## src/rtl/ps2_host_tx_pkg.sv

```systemverilog
// Shared types and constants for the PS/2 host-to-device transmit path.
// Holds the FSM state encoding, timing defaults and common device commands.
package ps2_host_tx_pkg;

  typedef enum logic [2:0] {
    IDLE,
    INHIBIT,
    START,
    SHIFT,
    ACK,
    WAIT_IDLE
  } state_e;

  localparam int unsigned DEF_CLK_HZ         = 50_000_000;
  localparam int unsigned DEF_INHIBIT_CYCLES = 5000;      // 100 us at 50 MHz
  localparam int unsigned DEF_TIMEOUT_CYCLES = 750_000;   // 15 ms at 50 MHz

  localparam logic [7:0] CMD_SET_LEDS = 8'hED;
  localparam logic [7:0] CMD_RESET    = 8'hFF;
  localparam logic [7:0] CMD_ENABLE   = 8'hF4;
  localparam logic [7:0] ACK_BYTE     = 8'hFA;

  // PS/2 frames carry odd parity: the parity bit makes the total count of ones odd.
  function automatic logic odd_parity(input logic [7:0] b);
    return ~^b;
  endfunction

endpackage

```

## src/rtl/ps2_line_sync.sv

```systemverilog
// Two-flop synchronizers for the raw PS/2 clock and data lines plus a
// falling-edge detect on the synchronized clock; shared with the receive path.
module ps2_line_sync (
  input  logic clk,
  input  logic rst_n,
  input  logic clk_i,
  input  logic dat_i,
  output logic clk_s,
  output logic dat_s,
  output logic clk_fall
);

  logic [1:0] clk_sync_q, clk_sync_d;
  logic [1:0] dat_sync_q, dat_sync_d;
  logic       clk_prev_q, clk_prev_d;

  // NOTE: combinational blocks use blocking '=', clocked blocks use non-blocking '<='.
  always_comb begin
    clk_sync_d = {clk_sync_q[0], clk_i};
    dat_sync_d = {dat_sync_q[0], dat_i};
    clk_prev_d = clk_sync_q[1];
  end

  // NOTE: reset to the idle bus level (high) so leaving reset never looks like a fall.
  always_ff @(posedge clk or negedge rst_n) begin
    if (!rst_n) begin
      clk_sync_q <= 2'b11;
      dat_sync_q <= 2'b11;
      clk_prev_q <= 1'b1;
    end else begin
      clk_sync_q <= clk_sync_d;
      dat_sync_q <= dat_sync_d;
      clk_prev_q <= clk_prev_d;
    end
  end

  assign clk_s    = clk_sync_q[1];
  assign dat_s    = dat_sync_q[1];
  assign clk_fall = clk_prev_q & ~clk_sync_q[1];

endmodule

```

## src/rtl/ps2_host_tx.sv

```systemverilog
// PS/2 host-to-device byte transmitter: inhibits the clock, issues a start bit,
// shifts data/parity/stop on device clock falls, then checks the device ACK.
module ps2_host_tx
  import ps2_host_tx_pkg::*;
#(
  parameter int unsigned CLK_HZ         = DEF_CLK_HZ,
  parameter int unsigned INHIBIT_CYCLES = CLK_HZ / 10_000,
  parameter int unsigned TIMEOUT_CYCLES = CLK_HZ / 1000 * 15
) (
  input  logic       CLOCK_50,
  input  logic       resetn,
  input  logic       send_cmd,
  input  logic [7:0] cmd_data,
  output logic       busy,
  output logic       done,
  output logic       error,
  input  logic       ps2_clk_i,
  input  logic       ps2_dat_i,
  output logic       ps2_clk_oe,
  output logic       ps2_dat_oe
);

  localparam int unsigned MAX_CNT = (INHIBIT_CYCLES > TIMEOUT_CYCLES) ? INHIBIT_CYCLES
                                                                       : TIMEOUT_CYCLES;
  localparam int unsigned CNT_W   = $clog2(MAX_CNT + 1);
  // INHIBIT lasts INHIBIT_CYCLES-1 cycles; the START cycle completes the low period.
  localparam logic [CNT_W-1:0] INH_LAST = CNT_W'(INHIBIT_CYCLES - 2);
  localparam logic [CNT_W-1:0] TMO_LAST = CNT_W'(TIMEOUT_CYCLES - 1);

  logic clk_s, dat_s, clk_fall;

  ps2_line_sync u_sync (
    .clk      (CLOCK_50),
    .rst_n    (resetn),
    .clk_i    (ps2_clk_i),
    .dat_i    (ps2_dat_i),
    .clk_s    (clk_s),
    .dat_s    (dat_s),
    .clk_fall (clk_fall)
  );

  state_e           state_q,   state_d;
  logic [7:0]       data_q,    data_d;
  logic             parity_q,  parity_d;
  logic [3:0]       bit_cnt_q, bit_cnt_d;
  logic [CNT_W-1:0] cnt_q,     cnt_d;
  logic             busy_q,    busy_d;
  logic             done_q,    done_d;
  logic             error_q,   error_d;
  logic             clk_oe_q,  clk_oe_d;
  logic             dat_oe_q,  dat_oe_d;
  logic             tmo_state;

  always_comb begin
    // NOTE: every target gets a default first, so no path can infer a latch.
    state_d   = state_q;
    data_d    = data_q;
    parity_d  = parity_q;
    bit_cnt_d = bit_cnt_q;
    cnt_d     = cnt_q;
    busy_d    = busy_q;
    done_d    = 1'b0;
    error_d   = 1'b0;
    clk_oe_d  = clk_oe_q;
    dat_oe_d  = dat_oe_q;

    tmo_state = (state_q == SHIFT) || (state_q == ACK) || (state_q == WAIT_IDLE);
    if (tmo_state) cnt_d = clk_fall ? '0 : cnt_q + CNT_W'(1);

    unique case (state_q)
      IDLE: begin
        if (send_cmd) begin
          data_d   = cmd_data;
          parity_d = odd_parity(cmd_data);
          busy_d   = 1'b1;
          clk_oe_d = 1'b1;
          cnt_d    = '0;
          state_d  = INHIBIT;
        end
      end
      INHIBIT: begin
        cnt_d = cnt_q + CNT_W'(1);
        if (cnt_q == INH_LAST) begin
          dat_oe_d = 1'b1;
          cnt_d    = '0;
          state_d  = START;
        end
      end
      START: begin
        clk_oe_d  = 1'b0;
        bit_cnt_d = '0;
        cnt_d     = '0;
        state_d   = SHIFT;
      end
      SHIFT: begin
        if (clk_fall) begin
          bit_cnt_d = bit_cnt_q + 4'd1;
          case (bit_cnt_q)
            4'd8:    dat_oe_d = ~parity_q;
            4'd9: begin
              dat_oe_d = 1'b0;
              cnt_d    = '0;
              state_d  = ACK;
            end
            default: dat_oe_d = ~data_q[bit_cnt_q[2:0]];
          endcase
        end
      end
      ACK: begin
        if (clk_fall) begin
          if (!dat_s) begin
            cnt_d   = '0;
            state_d = WAIT_IDLE;
          end else begin
            error_d = 1'b1;
            busy_d  = 1'b0;
            state_d = IDLE;
          end
        end
      end
      WAIT_IDLE: begin
        if (clk_s && dat_s) begin
          done_d  = 1'b1;
          busy_d  = 1'b0;
          state_d = IDLE;
        end
      end
      default: state_d = IDLE;
    endcase

    // Device went silent: abandon the frame and free both lines.
    if (tmo_state && !clk_fall && !done_d && cnt_q == TMO_LAST) begin
      error_d  = 1'b1;
      busy_d   = 1'b0;
      clk_oe_d = 1'b0;
      dat_oe_d = 1'b0;
      cnt_d    = '0;
      state_d  = IDLE;
    end
  end

  always_ff @(posedge CLOCK_50 or negedge resetn) begin
    if (!resetn) begin
      state_q   <= IDLE;
      data_q    <= '0;
      parity_q  <= 1'b0;
      bit_cnt_q <= '0;
      cnt_q     <= '0;
      busy_q    <= 1'b0;
      done_q    <= 1'b0;
      error_q   <= 1'b0;
      clk_oe_q  <= 1'b0;
      dat_oe_q  <= 1'b0;
    end else begin
      state_q   <= state_d;
      data_q    <= data_d;
      parity_q  <= parity_d;
      bit_cnt_q <= bit_cnt_d;
      cnt_q     <= cnt_d;
      busy_q    <= busy_d;
      done_q    <= done_d;
      error_q   <= error_d;
      clk_oe_q  <= clk_oe_d;
      dat_oe_q  <= dat_oe_d;
    end
  end

  assign busy       = busy_q;
  assign done       = done_q;
  assign error      = error_q;
  assign ps2_clk_oe = clk_oe_q;
  assign ps2_dat_oe = dat_oe_q;

endmodule

```

## config.mk

```make
export PLATFORM = asap7
export DESIGN_NAME = ps2_host_tx
export DESIGN_NICKNAME = d
export VERILOG_FILES = /design/src/rtl/ps2_host_tx_pkg.sv /design/src/rtl/ps2_line_sync.sv /design/src/rtl/ps2_host_tx.sv
export SDC_FILE = /design/constraint.sdc
export NUM_CORES = 1
export LEC_CHECK = 0
export ABC_AREA = 1
export BUFFER_PORTS_ARGS = -buffer_cell BUFx2_ASAP7_75t_R
export CAP_MARGIN = 30
export CORE_MARGIN = 2
export CORE_UTILIZATION = 50
export CORNER = TC
export CTS_CLUSTER_DIAMETER = 10
export DETAILED_ROUTE_END_ITERATION = 16
export PLACE_DENSITY = 0.7
export SLEW_MARGIN = 15
export SYNTH_ARGS = -nofsm -noshare
export SYNTH_HDL_FRONTEND = slang
export SYNTH_HIERARCHICAL = 1
export SYNTH_MINIMUM_KEEP_SIZE = 0
export SYNTH_SLANG_ARGS = --single-unit
```

## constraint.sdc

```tcl
# times in ps, capacitances in fF
create_clock -name CLOCK_50 -period 360 [get_ports CLOCK_50]
set_clock_uncertainty 5 [all_clocks]
set_input_delay 18 -clock CLOCK_50 [delete_from_list [all_inputs] [get_ports CLOCK_50]]
set_output_delay 18 -clock CLOCK_50 [all_outputs]
set_load 3 [all_outputs]
```

==> flow_metrics.py <==
metrics = {
    "outcome": {
        "status": "finished, final reports clean",
    },
    "pwr": {
        "vdd_drop_max_mv": 5.05,
        "pwr_density_cell_nw_per_um2": 13200,
        "power_frac_seq": 0.291,
        "p_int_uw": 365,
        "combinationalPowerShare": 0.610,
        "p_sw_frac": 0.521,
        "pwr-share-clk": 0.099,
        "total_power_uw": 762,
        "switchingPower_uw": 397,
        "power_leakage_uw": 0.0399,
    },
    "finish": {
        "antennaDiodeCount": 0,
        "area_delta_synth_final_pct": 16.4,
        "drive_gt1_frac": 0.238,
        "finalNetCount": 492,
        "regArea_um2": 17.4,
        "fill_cells": 559,
        "fin_cells": 552,
        "multi_input_area_um2": 28.2,
    },
    "detailed_routing": {
        "drc": 0,
        "via_per_inst": 6.41,
        "routed_wl_um": 978,
        "wl_m3_um": 528,
        "drt-m2-wl_um": 355,
        "wl_per_cell_um": 1.77,
        "ant_nets": 0,
        "drt_first_pass_iters": 4,
        "wl_m4_um": 75,
        "drt_iter0_markers": 69,
        "vias": 3538,
    },
    "worst_setup_path": {
        "r2r_slack_ps": 19,
        "arrival_ps": 378,
        "r2r_end": "cnt_q[15]$_DFF_PN0_",
        "crit_type": "flip-flop to flip-flop",
        "regToRegStartpoint": "state_q[2]$_DFFE_PN0P_",
        "critical_path.startpoint_type": "flip-flop",
        "rr_worst_depth": 9,
        "cp.required_ps": 397,
        "cp-end-kind": "flip-flop",
        "cp_max_fo": 7,
    },
    "timing": {
        "worst_pin_slew_ps": 116,
        "slew_viol_final": 0,
        "fmax_mhz": 2930,
        "fin_crit_sh": 0.947,
        "fin_tns_setup_ps": 0,
        "hold_viol_final": 0,
        "finalSetupViolCount": 0,
        "whs_ps": 3.24,
        "timing.final.crit_period_ps": 341,
        "setup_slack_ps": 19.0,
        "grt_setup_unrepaired": "false",
        "slew_headroom": 0.637,
    },
    "grt": {
        "grt_start_max_net_pins": 25,
        "overflow": 0,
        "grt_first_pass_wirelength_mm": 1.61,
        "first_global_vias": 3342,
        "grt_util_all_layers": 0.0625,
    },
    "synth": {
        "syn_inst": 384,
        "syn_area_um2": 49.6,
        "synthTopCellsByCount": "INVx1 (51), NAND2x1 (50), NOR2x1 (49)",
        "synth_cell_types": 33,
        "synth_top_area_cell": "DFFASRHQNx1",
        "synth_async_sr_flop_share": 1.00,
        "synth_seq_cells": 46,
        "ys_seq_area_frac": 0.352,
        "avgSynthCellArea_um2": 0.129,
        "yosysMostFrequentCell": "INVx1",
        "synthDominantCellAreaShare": 0.352,
        "yosys-top-cells-area": "DFFASRHQNx1 (35%), NAND2x1 (8.8%), NOR2x1 (8.6%)",
        "dominantRegCellSynth": "DFFASRHQNx1",
        "ys_warn_count": 33,
    },
    "place": {
        "place_hpwl_um": 756,
        "numPortBuffers": 17,
        "pre_cts_ws_ps": 24.8,
        "place_congestion": 0.573,
        "dp.cells": 512,
    },
    "clock_network": {
        "clock-root-buffer": "BUFx2",
        "cts_buffers": 5,
        "cts_tree": "built",
        "htreeDepth": 2,
        "clkSinkCount": 46,
        "postCtsSetupBuffers": 0,
        "cts_max_path_buffers": 2,
        "clk_pin_slew_ps": 49,
        "worstSkewPairLatency_ps": 59,
    },
    "min_path": {
        "min_from": "cmd_data[0]",
        "min_to": "data_q[0]$_DFFE_PN0P_",
        "hold_depth": 4,
        "hold_path.class": "primary input to flip-flop",
    },
    "die": {
        "coreArea_um2": 96.1,
        "die-height_um": 14.0,
        "rows": 36,
        "io_pins": 18,
        "die-area_um2": 195,
        "start_util": 0.516,
        "die_x_um": 14.0,
    },
    "job": {
        "maxCapViolCount": 0,
    },
}
-- power by group through the flow --
stage / registers [uW] / logic (uW) / clock network (uW)
after detailed placement: 227 / 459 / 0
after global routing: 225 / 490 / 81.8
after global placement: 227 / 455 / 0
final: 222 / 465 / 75.2
after floorplan: 211 / 417 / 0
after CTS: 222 / 466 / 76.4
-- metal layers --
metal / share of wire / vias to the layer above / global-route usage
M4: 0.077 / 18 / 0.0131
M1: - / 1371 / -
M2: 0.36 / 1969 / 0.135
M3: 0.54 / 180 / 0.139
M7: 0 / - / 0
M5: 0.018 / 0 / 0.0124
M6: 0 / 0 / 0
-- worst max-delay path by stage --
stage               depth (start not counted)              startpoint                      to
global route                                9  state_q[2]$_DFFE_PN0P_  state_q[1]$_DFFE_PN0P_
floorplan                                   9  state_q[1]$_DFFE_PN0P_     cnt_q[10]$_DFF_PN0_
global placement                            9  state_q[1]$_DFFE_PN0P_  state_q[1]$_DFFE_PN0P_
detailed placement                          9  state_q[1]$_DFFE_PN0P_  state_q[2]$_DFFE_PN0P_
finish                                      9  state_q[2]$_DFFE_PN0P_     cnt_q[15]$_DFF_PN0_
CTS                                         9  state_q[2]$_DFFE_PN0P_  state_q[2]$_DFFE_PN0P_
-- metrics by stage --
| stage | cell area (um^2) | utilization |
|---|---|---|
| 4_1_cts | 57.5 | 0.599 |
| 6_report | 57.7 | 0.601 |
| 3_5_place_dp | 54.5 | 0.567 |
| 3_3_place_gp | 54.5 | 0.567 |
| 2_1_floorplan | 51.5 | - |
| 5_1_grt | 57.7 | 0.601 |
-- worst max-delay path: stages, from the launching register on --
cell and delay [ps]:
DFFASRHQNx1 92, INVx3 20, NAND2x2 23, INVx1 27
OA21x2 47, NAND3x1 34, OAI21x1 21, INVx1 21
NOR2x1 17, OAI21x1 13
-- cell families (layout without fill, tap and decap cells) --
logic type | Yosys count | after routing | share of synthesized area
AOI/OAI and AO/OA | 85 | 85 | 0.189
xor gates and xnor gates | 18 | 18 | 0.0582
buffers and inverters | 71 | 123 | 0.0776
DFF | 46 | 46 | 0.352
other | 2 | 46 | 0.00176
and+or+nand+nor | 162 | 162 | 0.321
-- registers in the layout, indices dropped and copies added, names as in the netlist --
signal / cells
state_q: 3
data_q: 8
busy: 1
parity_q: 1
u_sync/dat_sync_q: 2
ps2_clk_oe: 1
bit_cnt_q: 4
ps2_dat_oe: 1
u_sync/clk_sync_q: 2
cnt_q: 20
u_sync/clk_prev_q: 1
error: 1
done: 1
-- layout by cell type (no fill, tap or decap), types with 6 or more instances in the layout --
master / instances
AND2x2: 6
OAI22x1: 7
NAND3x1: 10
NAND2x1: 50
OA21x2: 6
OR3x1: 13
AND3x1: 15
XOR2x2: 15
BUFx3: 8
OAI21x1: 25
INVx1: 51
DFFASRHQNx1: 46
BUFx2: 54
TIEHIx1: 46
NOR2x1: 49
AOI21x1: 18
AO21x1: 24
-- final cells by class --
type	instances	area share
tie cells	46	0.0349
repair buffers	57	0.0740
clock buffers	5	0.00632
clock inverters	3	0.00884
well taps	72	0.0364
multi-input cells	265	0.489
flip-flops and latches	46	0.302
inverters	58	0.0485
-- repair_timing --
| item | CTS | global route |
|---|---|---|
| resized for setup | 0 | 0 |
| endpoints found under the hold margin | 39 | 3 |
| hold buffers | 29 | 3 |
| endpoints found under the setup margin | 0 | 0 |
Note: power is estimated with default switching activity, not from simulation.
